==> src/rtl/csr_initiator.sv <==
// Single-outstanding CSR bus initiator: takes one read/write command, holds it on
// the CSR bus until wait-request drops (or a programmable timeout expires), then responds.
module csr_initiator #(
    parameter int unsigned TIMEOUT_CYCLES = 64
) (
    input  logic        clk,
    input  logic        reset,
    input  logic        cmd_valid_i,
    output logic        cmd_ready_o,
    input  logic        cmd_write_i,
    input  logic [3:0]  cmd_addr_i,
    input  logic [31:0] cmd_wdata_i,
    input  logic [1:0]  cmd_be_i,
    output logic        rsp_valid_o,
    input  logic        rsp_ready_i,
    output logic [31:0] rsp_rdata_o,
    output logic        rsp_err_o,
    output logic        csr_wr_o,
    output logic        csr_rd_o,
    output logic [3:0]  csr_addr_o,
    output logic [31:0] csr_wr_data_o,
    output logic [1:0]  csr_be_o,
    input  logic        csr_wait_rq_i,
    input  logic [31:0] csr_rd_data_i
);

    typedef enum logic [1:0] {
        IDLE = 2'd0,
        BUS  = 2'd1,
        RESP = 2'd2
    } state_t;

    localparam logic [15:0] TMO_LIMIT = 16'(TIMEOUT_CYCLES);

    state_t      state_q;
    logic [15:0] tmo_cnt_q;
    logic [15:0] tmo_cnt_d;
    logic        tmo_hit;

    logic        cmd_ready_q;
    logic        rsp_valid_q;
    logic [31:0] rsp_rdata_q;
    logic        rsp_err_q;
    logic        csr_wr_q;
    logic        csr_rd_q;
    logic [3:0]  csr_addr_q;
    logic [31:0] csr_wr_data_q;
    logic [1:0]  csr_be_q;

    // Counter value after the current stalled cycle; abort when it reaches the limit.
    assign tmo_cnt_d = tmo_cnt_q + 16'd1;
    assign tmo_hit   = (TMO_LIMIT != 16'd0) && (tmo_cnt_d == TMO_LIMIT);

    always_ff @(posedge clk or negedge reset) begin
        if (!reset) begin
            state_q       <= IDLE;
            tmo_cnt_q     <= 16'd0;
            cmd_ready_q   <= 1'b0;
            rsp_valid_q   <= 1'b0;
            rsp_rdata_q   <= 32'd0;
            rsp_err_q     <= 1'b0;
            csr_wr_q      <= 1'b0;
            csr_rd_q      <= 1'b0;
            csr_addr_q    <= 4'd0;
            csr_wr_data_q <= 32'd0;
            csr_be_q      <= 2'd0;
        end else begin
            case (state_q)
                IDLE: begin
                    if (cmd_ready_q && cmd_valid_i) begin
                        cmd_ready_q   <= 1'b0;
                        csr_addr_q    <= cmd_addr_i;
                        csr_wr_data_q <= cmd_wdata_i;
                        csr_be_q      <= cmd_be_i;
                        tmo_cnt_q     <= 16'd0;
                        if (cmd_addr_i[1:0] != 2'b00) begin
                            // Misaligned: answer with an error, never touch the bus.
                            rsp_valid_q <= 1'b1;
                            rsp_err_q   <= 1'b1;
                            rsp_rdata_q <= 32'd0;
                            state_q     <= RESP;
                        end else begin
                            csr_wr_q <= cmd_write_i;
                            csr_rd_q <= ~cmd_write_i;
                            state_q  <= BUS;
                        end
                    end else begin
                        cmd_ready_q <= 1'b1;
                    end
                end
                BUS: begin
                    if (!csr_wait_rq_i) begin
                        csr_wr_q    <= 1'b0;
                        csr_rd_q    <= 1'b0;
                        rsp_rdata_q <= csr_rd_q ? csr_rd_data_i : 32'd0;
                        rsp_err_q   <= 1'b0;
                        rsp_valid_q <= 1'b1;
                        state_q     <= RESP;
                    end else begin
                        tmo_cnt_q <= tmo_cnt_d;
                        if (tmo_hit) begin
                            csr_wr_q    <= 1'b0;
                            csr_rd_q    <= 1'b0;
                            rsp_rdata_q <= 32'd0;
                            rsp_err_q   <= 1'b1;
                            rsp_valid_q <= 1'b1;
                            state_q     <= RESP;
                        end
                    end
                end
                RESP: begin
                    if (rsp_ready_i) begin
                        rsp_valid_q <= 1'b0;
                        cmd_ready_q <= 1'b1;
                        state_q     <= IDLE;
                    end
                end
                default: begin
                    state_q <= IDLE;
                end
            endcase
        end
    end

    assign cmd_ready_o   = cmd_ready_q;
    assign rsp_valid_o   = rsp_valid_q;
    assign rsp_rdata_o   = rsp_rdata_q;
    assign rsp_err_o     = rsp_err_q;
    assign csr_wr_o      = csr_wr_q;
    assign csr_rd_o      = csr_rd_q;
    assign csr_addr_o    = csr_addr_q;
    assign csr_wr_data_o = csr_wr_data_q;
    assign csr_be_o      = csr_be_q;

endmodule

==> config.mk <==
export PLATFORM = ihp-sg13g2
export DESIGN_NAME = csr_initiator
export DESIGN_NICKNAME = d
export VERILOG_FILES = /design/src/rtl/csr_initiator.sv
export SDC_FILE = /design/constraint.sdc
export NUM_CORES = 1
export LEC_CHECK = 0
export ABC_AREA = 1
export BUFFER_PORTS_ARGS = -buffer_cell sg13g2_buf_2
export CORE_MARGIN = 25
export CORE_UTILIZATION = 50
export CTS_CLUSTER_DIAMETER = 100
export DETAILED_ROUTE_END_ITERATION = 6
export GPL_ROUTABILITY_DRIVEN = 0
export PLACE_DENSITY = 0.81
export SLEW_MARGIN = 20
export SYNTH_ARGS = -nofsm -noshare
export SYNTH_HDL_FRONTEND = slang
export SYNTH_SLANG_ARGS = --single-unit
==> constraint.sdc <==
create_clock -name clk -period 4.7 [get_ports clk]
set_input_delay 1.41 -clock clk [delete_from_list [all_inputs] [get_ports clk]]
set_output_delay 1.41 -clock clk [all_outputs]
set_load 0.02 [all_outputs]
==> run_summary.xml, run 1 <==
<?xml version="1.0" encoding="UTF-8"?>
<metrics>
  <group name="setup_path">
    <metric name="worstReg2RegEnd" unit="">rsp_rdata_o[10]$_DFFE_PN0P_</metric>
    <metric name="criticalPathCategory" unit="">input port to register</metric>
    <metric name="critical_path.slowest_cell" unit="">sg13g2_buf_1</metric>
    <metric name="max_stage_delay" unit="ns">0.25</metric>
    <metric name="rr_startpoint" unit="">tmo_cnt_q[6]$_DFFE_PN0P_</metric>
    <metric name="cp_common_cell" unit="">sg13g2_buf_1</metric>
    <metric name="crit_path_end_kind" unit="">register</metric>
    <metric name="endpoint" unit="">csr_wr_data_o[7]$_DFFE_PN0P_</metric>
    <metric name="worst-r2r-cell-count" unit="">16</metric>
    <metric name="crit_fanout" unit="">8</metric>
    <metric name="start_kind" unit="">input port</metric>
    <metric name="path_cells" unit="">buf_2, nand2_1, nor2_1, buf_1, buf_1, buf_1, buf_1, mux2_1</metric>
    <metric name="worstPathArrival" unit="ns">2.79</metric>
    <metric name="reg2reg_slack" unit="ns">2.56</metric>
    <metric name="required" unit="ns">4.91</metric>
    <metric name="worst_setup_path_startpoint" unit="">cmd_valid_i</metric>
  </group>
  <group name="timing">
    <metric name="setup_total_negative_slack" unit="ns">0</metric>
    <metric name="final_clock_period_utilization_by_the_worst_path" unit="">0.548</metric>
    <metric name="fanout_violations" unit="">1</metric>
    <metric name="worst_slew_margin_rel" unit="">0.907</metric>
    <metric name="clock_skew" unit="ns">0.00402</metric>
    <metric name="rsz_0062_raised_after_global_routing" unit="">false</metric>
    <metric name="finalCriticalPeriod" unit="ns">2.58</metric>
    <metric name="report.final.hold_viol_count" unit="">0</metric>
    <metric name="final.setup.worst_slack" unit="ns">2.12</metric>
    <metric name="worst-slew-pin-transition" unit="ns">0.232</metric>
    <metric name="timing.final.setup_violations" unit="">0</metric>
    <metric name="slew_violations" unit="">0</metric>
    <metric name="hold-worst-slack" unit="ns">0.288</metric>
    <metric name="fmax" unit="GHz">0.388</metric>
  </group>
  <group name="grt">
    <metric name="grt_usage" unit="">0.0720</metric>
    <metric name="grt_pass1_wl" unit="um">23300</metric>
    <metric name="routing_usage_on_metal2" unit="">0.155</metric>
    <metric name="grt_util_metal4" unit="">0</metric>
    <metric name="first_global_vias" unit="">3381</metric>
    <metric name="grt_max_degree" unit="">17</metric>
    <metric name="grt.metal3_usage" unit="">0.134</metric>
    <metric name="number_of_antenna_violations_at_the_first_check_in_global_routing" unit="">0</metric>
    <metric name="most_crowded_layer_after_global_routing" unit="">Metal2</metric>
    <metric name="globalRouteOverflowTotal" unit="">0</metric>
  </group>
  <group name="cells_and_area">
    <metric name="fillCellCount" unit="">678</metric>
    <metric name="final_cell_mix" unit="">150 x sg13g2_buf_2, 93 x sg13g2_dfrbpq_1, 59 x sg13g2_inv_1</metric>
    <metric name="post_route_cells_drive_above_1_share" unit="">0.375</metric>
    <metric name="multi_input_gate_area" unit="um2">2220</metric>
    <metric name="final_common_cell" unit="">sg13g2_buf_2</metric>
    <metric name="regArea" unit="um2">4560</metric>
    <metric name="finish.net_count" unit="">633</metric>
    <metric name="layout-area-overhead-vs-synth" unit="%">25.6</metric>
    <metric name="diode_count" unit="">0</metric>
    <metric name="layout.cell_area.non_filler" unit="um2">9080</metric>
  </group>
  <group name="run">
    <metric name="timing.max_cap.violations" unit="">0</metric>
  </group>
  <group name="drt">
    <metric name="drt_pre_antenna_iters" unit="">4</metric>
    <metric name="drc_errors" unit="">0</metric>
    <metric name="wl_per_cell" unit="um">27.6</metric>
    <metric name="detail_route.wirelength" unit="um">15400</metric>
    <metric name="num_vias" unit="">3037</metric>
    <metric name="ant_nets" unit="">0</metric>
    <metric name="drt_iter0_markers" unit="">139</metric>
    <metric name="post_drt_via_cell_ratio" unit="">5.44</metric>
  </group>
  <group name="die">
    <metric name="core_region_area" unit="um2">14000</metric>
    <metric name="die_height" unit="um">170</metric>
    <metric name="fp.dieW" unit="um">170</metric>
    <metric name="initial_utilization" unit="">0.516</metric>
    <metric name="num_rows" unit="">31</metric>
    <metric name="die-area" unit="um2">29000</metric>
    <metric name="pin_count" unit="">151</metric>
    <metric name="floorplan.tapcells" unit="">0</metric>
  </group>
  <group name="power">
    <metric name="p_leak" unit="nW">368</metric>
    <metric name="power_density" unit="nW/um2">280</metric>
    <metric name="power.ir.vdd_worst" unit="mV">5.47</metric>
  </group>
  <group name="run_status">
    <metric name="status" unit="">complete, but fails checks</metric>
    <metric name="violations" unit="">max-fanout violations</metric>
  </group>
  <group name="clocking">
    <metric name="holdBufCountCts" unit="">0</metric>
    <metric name="tritoncts.num_buffers" unit="">17</metric>
    <metric name="cts_tree" unit="">done</metric>
    <metric name="cts-root-to-sink-buffers" unit="">2</metric>
    <metric name="cts_repair_resize_count" unit="">0</metric>
    <metric name="clock-sinks" unit="">93</metric>
    <metric name="cts.htree.levels" unit="">4</metric>
    <metric name="cts.reportedPaths.clkPinSlew" unit="ns">0.03</metric>
    <metric name="clk-insertion-delay-late" unit="ns">0.33</metric>
    <metric name="cts.repair_timing.setup_buffer_count" unit="">0</metric>
    <metric name="ctsRootBufferMaster" unit="">sg13g2_buf_4</metric>
  </group>
  <group name="placement">
    <metric name="hpwlAfterDp" unit="um">12900</metric>
    <metric name="place_ws" unit="ns">1.76</metric>
    <metric name="placedInstanceArea" unit="um2">8670</metric>
    <metric name="io_buffers" unit="">150</metric>
  </group>
  <group name="synth">
    <metric name="ys_seq_elements" unit="">93</metric>
    <metric name="sequential_cell_area_fraction_in_the_yosys_report" unit="">0.630</metric>
    <metric name="synth_warnings" unit="">1</metric>
    <metric name="avgSynthCellArea" unit="um2">19.5</metric>
    <metric name="syn_inst" unit="">370</metric>
    <metric name="synth_area" unit="um2">7230</metric>
    <metric name="synth_cell_type_count" unit="">21</metric>
    <metric name="synth_fp_nets" unit="">446</metric>
  </group>
  <group name="min_path">
    <metric name="min_path_type" unit="">register to register</metric>
  </group>
</metrics>
[cell families after synthesis]
kind of cell | count (synthesis) | synth area share
AND/OR/NAND/NOR | 116 | 0.142
multiplexers | 36 | 0.0903
XOR/XNOR | 4 | 0.00803
AO/OA/AOI/OAI | 52 | 0.0668
flip-flops | 93 | 0.630
buffers and inverters | 69 | 0.0630
[layout make-up]
| class | count | share of cell area |
|---|---|---|
| timing repair buffer | 179 | 0.173 |
| clock buffer | 17 | 0.0432 |
| inverter | 58 | 0.0360 |
| multi-input combinational | 208 | 0.244 |
| sequential | 93 | 0.502 |
| clock inverter | 3 | 0.00180 |
[synthesized netlist by cell type]
master	instances	area (um2)
sg13g2_dfrbpq_1	93	4560
sg13g2_inv_1	56	305
sg13g2_o21ai_1	40	363
sg13g2_mux2_1	36	653
sg13g2_nand2_1	35	254
sg13g2_nand2_2	30	327
sg13g2_nor2_1	23	167
sg13g2_a21oi_1	10	90.7
sg13g2_nor3_1	9	81.6
sg13g2_buf_1	8	58.1
sg13g2_nand3_1	6	54.4
sg13g2_nor2_2	6	65.3
sg13g2_xnor2_1	4	58.1
sg13g2_buf_8	3	70.8
sg13g2_a21oi_2	2	29.0
sg13g2_inv_4	2	21.8
sg13g2_nand4_1	2	21.8
sg13g2_nor2b_2	2	25.4
sg13g2_nand2b_1	1	9.07
sg13g2_nor2b_1	1	9.07
sg13g2_nor4_1	1	10.9
[registers in the layout (all words and copies together) (netlist names)]
register,flops
rsp_valid_o,1
csr_be_o,2
csr_addr_o,4
state_q,2
tmo_cnt_q,16
csr_wr_data_o,32
csr_rd_o,1
rsp_rdata_o,32
cmd_ready_o,1
csr_wr_o,1
rsp_err_o,1
[critical path: cells and delay by family]
family	cells	cell delay (ns)
buf+inv	5	0.98
mux	1	0.21
simple gates	2	0.18
[report_power, final]
group,total [mW],switching [mW],internal [mW]
logic,0.640,0.362,0.278
registers,1.46,0.0812,1.38
clock network,0.445,0.187,0.258
total,2.54,0.630,1.91
[worst min path at each step]
stage	start	end	slack, ns	cells past startpoint
finish	rsp_rdata_o[6]$_DFFE_PN0P_	rsp_rdata_o[6]$_DFFE_PN0P_	0.29	2
global route	rsp_rdata_o[6]$_DFFE_PN0P_	rsp_rdata_o[6]$_DFFE_PN0P_	0.30	2
CTS	rsp_rdata_o[6]$_DFFE_PN0P_	rsp_rdata_o[6]$_DFFE_PN0P_	0.29	2
detailed placement	rsp_rdata_o[6]$_DFFE_PN0P_	rsp_rdata_o[6]$_DFFE_PN0P_	0.28	2
global placement	rsp_rdata_o[6]$_DFFE_PN0P_	rsp_rdata_o[6]$_DFFE_PN0P_	0.28	2
floorplan	tmo_cnt_q[15]$_DFFE_PN0P_	tmo_cnt_q[15]$_DFFE_PN0P_	0.27	2
[layer usage]
metal   vias to the layer above  wire length [um]  share of wire
Metal2                     1375              7300           0.47
Metal4                        0               136         0.0088
Metal3                       31              7950           0.52
Metal5                        -                 0              0
Metal1                     1631                 -              -
[metrics by stage]
step	total power, mW	instances	util
6_report	2.54	558	0.648
5_1_grt	2.66	558	0.648
4_1_cts	2.57	558	0.648
3_5_place_dp	2.12	538	0.619
3_3_place_gp	2.10	538	0.619
2_1_floorplan	1.86	370	-
No activity file was read; power rests on OpenSTA's default activity.
==> run 2: changes to the inputs <==
Clock period 4.7 ns to 2.6 ns, I/O delays scaled along.
==> run 2 against run 1 <==
  * The run still ends with max-fanout violations unresolved
  * Sequential power is 80% higher
  * Clock skew is essentially flat
  * Via count shrank 0.33%
  * Sequential share of layout area down 0.080 points
  * First-iteration DRC count down 20%
  * Cell area rose by 0.16%
  * Register-to-register slack got worse by 2.0 ns
  * Total power rose by 81%
  * Cell count is 0.36% higher
  * Clock power up 80%
  * Non-clock buffer count up 2
  * Setup slack worse by 1.6 ns
==> run_summary.xml, run 2 (synthesis gave the netlist of run 1 again) <==
<?xml version="1.0" encoding="UTF-8"?>
<metrics>
  <group name="run_status">
    <metric name="status" unit="">complete, but fails checks</metric>
    <metric name="violations" unit="">max-fanout violations</metric>
  </group>
  <group name="clocking">
    <metric name="clock-sinks" unit="">93</metric>
    <metric name="cts_repair_resize_count" unit="">0</metric>
    <metric name="cts-root-to-sink-buffers" unit="">2</metric>
    <metric name="ctsRootBufferMaster" unit="">sg13g2_buf_4</metric>
    <metric name="cts.repair_timing.setup_buffer_count" unit="">0</metric>
    <metric name="holdBufCountCts" unit="">0</metric>
    <metric name="clk-insertion-delay-late" unit="ns">0.33</metric>
    <metric name="cts.reportedPaths.clkPinSlew" unit="ns">0.04</metric>
    <metric name="cts.htree.levels" unit="">4</metric>
    <metric name="tritoncts.num_buffers" unit="">17</metric>
    <metric name="cts_tree" unit="">done</metric>
  </group>
  <group name="drt">
    <metric name="num_vias" unit="">3027</metric>
    <metric name="drc_errors" unit="">0</metric>
    <metric name="wl_per_cell" unit="um">27.8</metric>
    <metric name="drt_iter0_markers" unit="">111</metric>
    <metric name="detail_route.wirelength" unit="um">15600</metric>
    <metric name="post_drt_via_cell_ratio" unit="">5.41</metric>
    <metric name="ant_nets" unit="">0</metric>
    <metric name="drt_pre_antenna_iters" unit="">4</metric>
  </group>
  <group name="timing">
    <metric name="clock_skew" unit="ns">0.00407</metric>
    <metric name="setup_total_negative_slack" unit="ns">0</metric>
    <metric name="timing.final.setup_violations" unit="">0</metric>
    <metric name="slew_violations" unit="">0</metric>
    <metric name="worst-slew-pin-transition" unit="ns">0.269</metric>
    <metric name="worst_slew_margin_rel" unit="">0.893</metric>
    <metric name="fmax" unit="GHz">0.479</metric>
    <metric name="finalCriticalPeriod" unit="ns">2.09</metric>
    <metric name="rsz_0062_raised_after_global_routing" unit="">false</metric>
    <metric name="report.final.hold_viol_count" unit="">0</metric>
    <metric name="final_clock_period_utilization_by_the_worst_path" unit="">0.803</metric>
    <metric name="fanout_violations" unit="">1</metric>
  </group>
  <group name="setup_path">
    <metric name="criticalPathCategory" unit="">register to register</metric>
    <metric name="start_kind" unit="">register</metric>
    <metric name="rr_startpoint" unit="">tmo_cnt_q[6]$_DFFE_PN0P_</metric>
    <metric name="required" unit="ns">2.81</metric>
    <metric name="crit_path_end_kind" unit="">register</metric>
    <metric name="worst_setup_path_startpoint" unit="">tmo_cnt_q[6]$_DFFE_PN0P_</metric>
    <metric name="crit_fanout" unit="">8</metric>
    <metric name="worstPathArrival" unit="ns">2.30</metric>
  </group>
  <group name="power">
    <metric name="p_leak" unit="nW">370</metric>
    <metric name="post-layout-total-power" unit="mW">4.60</metric>
    <metric name="power_density" unit="nW/um2">506</metric>
    <metric name="power.ir.vdd_worst" unit="mV">9.84</metric>
  </group>
  <group name="cells_and_area">
    <metric name="final_cell_mix" unit="">150 x sg13g2_buf_2, 93 x sg13g2_dfrbpq_1, 59 x sg13g2_inv_1</metric>
    <metric name="diode_count" unit="">0</metric>
    <metric name="finish.net_count" unit="">635</metric>
    <metric name="post_route_cells_drive_above_1_share" unit="">0.373</metric>
    <metric name="layout-area-overhead-vs-synth" unit="%">25.8</metric>
    <metric name="fin_util" unit="">0.649</metric>
    <metric name="final_common_cell" unit="">sg13g2_buf_2</metric>
  </group>
  <group name="die">
    <metric name="num_rows" unit="">31</metric>
    <metric name="die_height" unit="um">170</metric>
    <metric name="core_region_area" unit="um2">14000</metric>
    <metric name="fp.dieW" unit="um">170</metric>
    <metric name="initial_utilization" unit="">0.516</metric>
    <metric name="pin_count" unit="">151</metric>
    <metric name="die-area" unit="um2">29000</metric>
    <metric name="floorplan.tapcells" unit="">0</metric>
  </group>
  <group name="grt">
    <metric name="grt_max_degree" unit="">17</metric>
    <metric name="first_global_vias" unit="">3307</metric>
    <metric name="grt_pass1_wl" unit="um">23100</metric>
    <metric name="globalRouteOverflowTotal" unit="">0</metric>
    <metric name="grt_usage" unit="">0.0723</metric>
    <metric name="number_of_antenna_violations_at_the_first_check_in_global_routing" unit="">0</metric>
  </group>
  <group name="min_path">
    <metric name="min_path_type" unit="">register to register</metric>
    <metric name="hold_start" unit="">rsp_rdata_o[25]$_DFFE_PN0P_</metric>
  </group>
  <group name="run">
    <metric name="timing.max_cap.violations" unit="">0</metric>
  </group>
  <group name="placement">
    <metric name="io_buffers" unit="">150</metric>
    <metric name="hpwlAfterDp" unit="um">13100</metric>
  </group>
</metrics>
-- run 2: cell types whose count changed in the layout (fill, tap and decap cells not counted) --
cell / before / now
sg13g2_buf_1: 29 / 31
-- run 2: metrics by stage --
| stage | worst slack (ns) | area (um2) | std cells | hold WS, ns |
|---|---|---|---|---|
| 2_1_floorplan | 0.658 | 7230 | 370 | 0.268 |
| 3_3_place_gp | 0.391 | 8690 | 540 | 0.278 |
| 3_5_place_dp | 0.231 | 8690 | 540 | 0.282 |
| 4_1_cts | 0.509 | 9100 | 560 | 0.293 |
| 5_1_grt | 0.263 | 9100 | 560 | 0.304 |
| 6_report | 0.513 | 9100 | 560 | 0.291 |
-- run 2: layer usage --
layer	track usage	vias to the layer above	wire, um
Metal4	0	0	117
Metal2	0.162	1369	7500
Metal5	0	-	0
Metal3	0.130	24	7940
Metal1	-	1634	-
-- run 2: worst max-delay path, cell delays in order, from the launching register on --
cell and delay, ns:
sg13g2_dfrbpq_1 0.22, sg13g2_nand2_2 0.07, sg13g2_nor2b_2 0.08, sg13g2_nand3_1 0.16, sg13g2_nor2b_2 0.08, sg13g2_nand3_1 0.17, sg13g2_nor2_2 0.12, sg13g2_xnor2_1 0.14
sg13g2_nand2_1 0.10, sg13g2_nor2_2 0.06, sg13g2_nand2_2 0.06, sg13g2_a21oi_2 0.11, sg13g2_nand2_2 0.14, sg13g2_buf_1 0.15, sg13g2_buf_1 0.20, sg13g2_nand2_2 0.05
sg13g2_o21ai_1 0.05
-- run 2: final timing paths --
kind                                          endpoint  slack [ns]  depth (start not counted)
setup / recovery           rsp_rdata_o[10]$_DFFE_PN0P_        0.51                         16
hold / removal             rsp_rdata_o[25]$_DFFE_PN0P_        0.29                          2
setup reg to reg           rsp_rdata_o[10]$_DFFE_PN0P_        0.51                         16
hold reg to reg            rsp_rdata_o[25]$_DFFE_PN0P_        0.29                          2
max in group asynchronous  rsp_rdata_o[16]$_DFFE_PN0P_        1.40                          3
min in group asynchronous  rsp_rdata_o[23]$_DFFE_PN0P_        0.70                          1
-- run 2: area by class of cell --
| class | count | area [um2] |
|---|---|---|
| inverter | 58 | 327 |
| timing repair buffer | 181 | 1590 |
| sequential | 93 | 4560 |
| clock buffer | 17 | 392 |
| clock inverter | 3 | 16.3 |
| fill | 672 | 4910 |
| multi-input combinational | 208 | 2220 |
-- run 2: power breakdown --
group	switching (mW)	internal [mW]
Sequential	0.139	2.49
Clock	0.335	0.467
Combinational	0.667	0.505
Total	1.14	3.46
==> run 3: changes to the inputs <==
Settings changed: ABC_AREA 1 to 0, CORE_UTILIZATION 50 to 46, PLACE_DENSITY 0.81 to 0.78.
Clock period 2.6 ns to 1.8 ns, I/O delays scaled along.
==> run 3 against run 2 <==
  * The run still ends with max-fanout violations unresolved
  * Cell area grew 1.1%
  * Non-clock buffer count grew 12
  * Register-to-register slack lost 0.33 ns
  * Sequential power grew 51%
  * Clock power grew 46%
  * Die area grew 7.2%
  * Sequential share of layout area shrank 0.55 points
  * Largest cell class unchanged
==> run_summary.xml, run 3 <==
<?xml version="1.0" encoding="UTF-8"?>
<metrics>
  <group name="grt">
    <metric name="number_of_antenna_violations_at_the_first_check_in_global_routing" unit="">0</metric>
    <metric name="grt_max_degree" unit="">17</metric>
    <metric name="grt_usage" unit="">0.0697</metric>
    <metric name="globalRouteOverflowTotal" unit="">0</metric>
    <metric name="grt_pass1_wl" unit="um">24100</metric>
    <metric name="first_global_vias" unit="">3368</metric>
  </group>
  <group name="setup_path">
    <metric name="criticalPathCategory" unit="">register to register</metric>
    <metric name="worstReg2RegEnd" unit="">rsp_rdata_o[4]$_DFFE_PN0P_</metric>
    <metric name="start_kind" unit="">register</metric>
    <metric name="crit_fanout" unit="">8</metric>
    <metric name="rr_startpoint" unit="">tmo_cnt_q[6]$_DFFE_PN0P_</metric>
    <metric name="worst-r2r-cell-count" unit="">6</metric>
    <metric name="required" unit="ns">2.00</metric>
    <metric name="crit_path_end_kind" unit="">register</metric>
    <metric name="worstPathArrival" unit="ns">1.82</metric>
    <metric name="reg2reg_slack" unit="ns">0.19</metric>
  </group>
  <group name="synth">
    <metric name="synth_warnings" unit="">1</metric>
    <metric name="synth_area" unit="um2">7340</metric>
    <metric name="synth_fp_nets" unit="">437</metric>
    <metric name="syn_inst" unit="">361</metric>
    <metric name="sequential_cell_area_fraction_in_the_yosys_report" unit="">0.621</metric>
    <metric name="top_cell_type_by_total_area_after_synthesis" unit="">sg13g2_dfrbpq_1</metric>
    <metric name="netlist_top_cells_area" unit="">sg13g2_dfrbpq_1 62%, sg13g2_mux2_1 9.6%, sg13g2_o21ai_1 6.2%, sg13g2_nand2_1 4.3%, sg13g2_inv_1 2.7%</metric>
    <metric name="yosys_most_used_dff" unit="">sg13g2_dfrbpq_1</metric>
    <metric name="yosysTopAreaCellShare" unit="">0.621</metric>
    <metric name="synth_cell_type_count" unit="">28</metric>
    <metric name="ys_top_cells_by_count" unit="">93 x sg13g2_dfrbpq_1, 50 x sg13g2_o21ai_1, 43 x sg13g2_nand2_1</metric>
    <metric name="leading_cell_type_by_number_of_instances_after_synthesis" unit="">sg13g2_dfrbpq_1</metric>
    <metric name="avgSynthCellArea" unit="um2">20.3</metric>
    <metric name="ys_seq_elements" unit="">93</metric>
  </group>
  <group name="timing">
    <metric name="finalCriticalPeriod" unit="ns">1.61</metric>
    <metric name="report.final.hold_viol_count" unit="">0</metric>
    <metric name="setup_total_negative_slack" unit="ns">0</metric>
    <metric name="timing.final.setup_violations" unit="">0</metric>
    <metric name="worst_slew_margin_rel" unit="">0.840</metric>
    <metric name="fanout_violations" unit="">1</metric>
    <metric name="worst-slew-pin-transition" unit="ns">0.402</metric>
    <metric name="slew_violations" unit="">0</metric>
    <metric name="hold-worst-slack" unit="ns">0.300</metric>
    <metric name="clock_skew" unit="ns">0.00499</metric>
    <metric name="rsz_0062_raised_after_global_routing" unit="">false</metric>
    <metric name="final_clock_period_utilization_by_the_worst_path" unit="">0.896</metric>
    <metric name="fmax" unit="GHz">0.620</metric>
    <metric name="final.setup.worst_slack" unit="ns">0.186</metric>
  </group>
  <group name="clocking">
    <metric name="tritoncts.num_buffers" unit="">17</metric>
    <metric name="cts_tree" unit="">done</metric>
    <metric name="cts_repair_resize_count" unit="">0</metric>
    <metric name="holdBufCountCts" unit="">0</metric>
    <metric name="clock-sinks" unit="">93</metric>
    <metric name="cts.reportedPaths.clkPinSlew" unit="ns">0.03</metric>
    <metric name="cts.htree.levels" unit="">4</metric>
    <metric name="clk-insertion-delay-late" unit="ns">0.33</metric>
    <metric name="ctsRootBufferMaster" unit="">sg13g2_buf_4</metric>
    <metric name="cts-root-to-sink-buffers" unit="">2</metric>
  </group>
  <group name="drt">
    <metric name="drt_pre_antenna_iters" unit="">4</metric>
    <metric name="num_vias" unit="">3150</metric>
    <metric name="ant_nets" unit="">0</metric>
    <metric name="drt_iter0_markers" unit="">136</metric>
    <metric name="wl_per_cell" unit="um">29.4</metric>
    <metric name="detail_route.wirelength" unit="um">16400</metric>
    <metric name="post_drt_via_cell_ratio" unit="">5.66</metric>
    <metric name="drc_errors" unit="">0</metric>
  </group>
  <group name="power">
    <metric name="power.ir.vdd_worst" unit="mV">9.19</metric>
    <metric name="p_leak" unit="nW">465</metric>
    <metric name="post-layout-total-power" unit="mW">6.99</metric>
    <metric name="power_density" unit="nW/um2">761</metric>
  </group>
  <group name="die">
    <metric name="die_height" unit="um">176</metric>
    <metric name="die-area" unit="um2">31100</metric>
    <metric name="num_rows" unit="">33</metric>
    <metric name="fp.dieW" unit="um">176</metric>
    <metric name="floorplan.tapcells" unit="">0</metric>
    <metric name="initial_utilization" unit="">0.468</metric>
    <metric name="pin_count" unit="">151</metric>
    <metric name="core_region_area" unit="um2">15700</metric>
  </group>
  <group name="cells_and_area">
    <metric name="finish.net_count" unit="">632</metric>
    <metric name="fin_util" unit="">0.586</metric>
    <metric name="layout-area-overhead-vs-synth" unit="%">25.3</metric>
    <metric name="final_common_cell" unit="">sg13g2_buf_2</metric>
    <metric name="final_cell_mix" unit="">155 x sg13g2_buf_2, 93 x sg13g2_dfrbpq_1, 50 x sg13g2_o21ai_1</metric>
    <metric name="post_route_cells_drive_above_1_share" unit="">0.320</metric>
    <metric name="finalNonFillerCells" unit="">557</metric>
    <metric name="layout.cell_area.non_filler" unit="um2">9200</metric>
    <metric name="diode_count" unit="">0</metric>
  </group>
  <group name="placement">
    <metric name="hpwlAfterDp" unit="um">13300</metric>
    <metric name="number_of_instances_in_the_placed_design" unit="">536</metric>
    <metric name="place_ws" unit="ns">0.129</metric>
    <metric name="placedInstanceArea" unit="um2">8770</metric>
    <metric name="io_buffers" unit="">150</metric>
  </group>
  <group name="min_path">
    <metric name="hold_path_depth" unit="">2</metric>
    <metric name="whs_endpoint" unit="">rsp_rdata_o[6]$_DFFE_PN0P_</metric>
    <metric name="hold_start" unit="">rsp_rdata_o[6]$_DFFE_PN0P_</metric>
    <metric name="min_path_type" unit="">register to register</metric>
  </group>
  <group name="run_status">
    <metric name="status" unit="">complete, but fails checks</metric>
    <metric name="violations" unit="">max-fanout violations</metric>
  </group>
  <group name="run">
    <metric name="timing.max_cap.violations" unit="">0</metric>
  </group>
</metrics>
run 3: changes by cell type after synthesis, moves of 7 or more:
cell and change:
sg13g2_nand2_2 -30, sg13g2_inv_1 -20, sg13g2_o21ai_1 +10, sg13g2_nand2_1 +8, sg13g2_nand3_1 +7, sg13g2_nor2_1 -7
run 3: where the power goes:
group / internal, mW / switching (mW)
Combinational: 0.843 / 1.01
Clock: 0.674 / 0.491
Sequential: 3.74 / 0.237
Total: 5.26 / 1.74
run 3: per-layer routing:
layer | share of wire | GRT usage | wire (um) | up-vias
Metal5 | 0 | 0 | 0 | -
Metal4 | 0.0077 | 0 | 126 | 0
Metal3 | 0.46 | 0.116 | 7580 | 33
Metal2 | 0.53 | 0.168 | 8700 | 1445
Metal1 | - | - | - | 1672
run 3: worst max-delay path by stage:
stage / startpoint / end / depth (start not counted) / slack [ns]
floorplan: cmd_valid_i / csr_addr_o[0]$_DFFE_PN0P_ / 5 / 0.24
global route: tmo_cnt_q[6]$_DFFE_PN0P_ / rsp_rdata_o[4]$_DFFE_PN0P_ / 6 / 0.06
global placement: csr_wait_rq_i / rsp_rdata_o[12]$_DFFE_PN0P_ / 7 / 0.20
CTS: tmo_cnt_q[4]$_DFFE_PN0P_ / rsp_rdata_o[12]$_DFFE_PN0P_ / 6 / 0.15
finish: tmo_cnt_q[6]$_DFFE_PN0P_ / rsp_rdata_o[4]$_DFFE_PN0P_ / 6 / 0.19
detailed placement: csr_wait_rq_i / tmo_cnt_q[9]$_DFFE_PN0P_ / 7 / 0.13
run 3: what timing repair did:
item | in CTS | in global routing
endpoints found under the hold margin | 0 | 0
setup buffers | 0 | 1
setup endpoints to repair | 0 | 1
run 3: cell families (layout without fill, tap and decap cells):
kind of cell,after synthesis,after routing,share of synthesized area
AND/OR/NAND/NOR,104,104,0.121
multiplexers,41,41,0.102
buffers and inverters,53,249,0.0613
XOR/XNOR,9,9,0.0178
flip-flops,93,93,0.621
AO/OA/AOI/OAI,61,61,0.0772
run 3: final cells by class:
| class | count | area, um2 |
|---|---|---|
| clock buffer | 17 | 392 |
| clock inverter | 3 | 16.3 |
| fill | 824 | 6490 |
| inverter | 36 | 196 |
| multi-input combinational | 215 | 2330 |
| sequential | 93 | 4560 |
| timing repair buffer | 193 | 1710 |
run 3: critical path: stages, from the launching register on:
cell and delay, ns:
sg13g2_dfrbpq_1 0.25, sg13g2_nand4_1 0.26, sg13g2_or4_1 0.25, sg13g2_mux2_2 0.19
sg13g2_and3_1 0.22, sg13g2_buf_1 0.22, sg13g2_o21ai_1 0.10
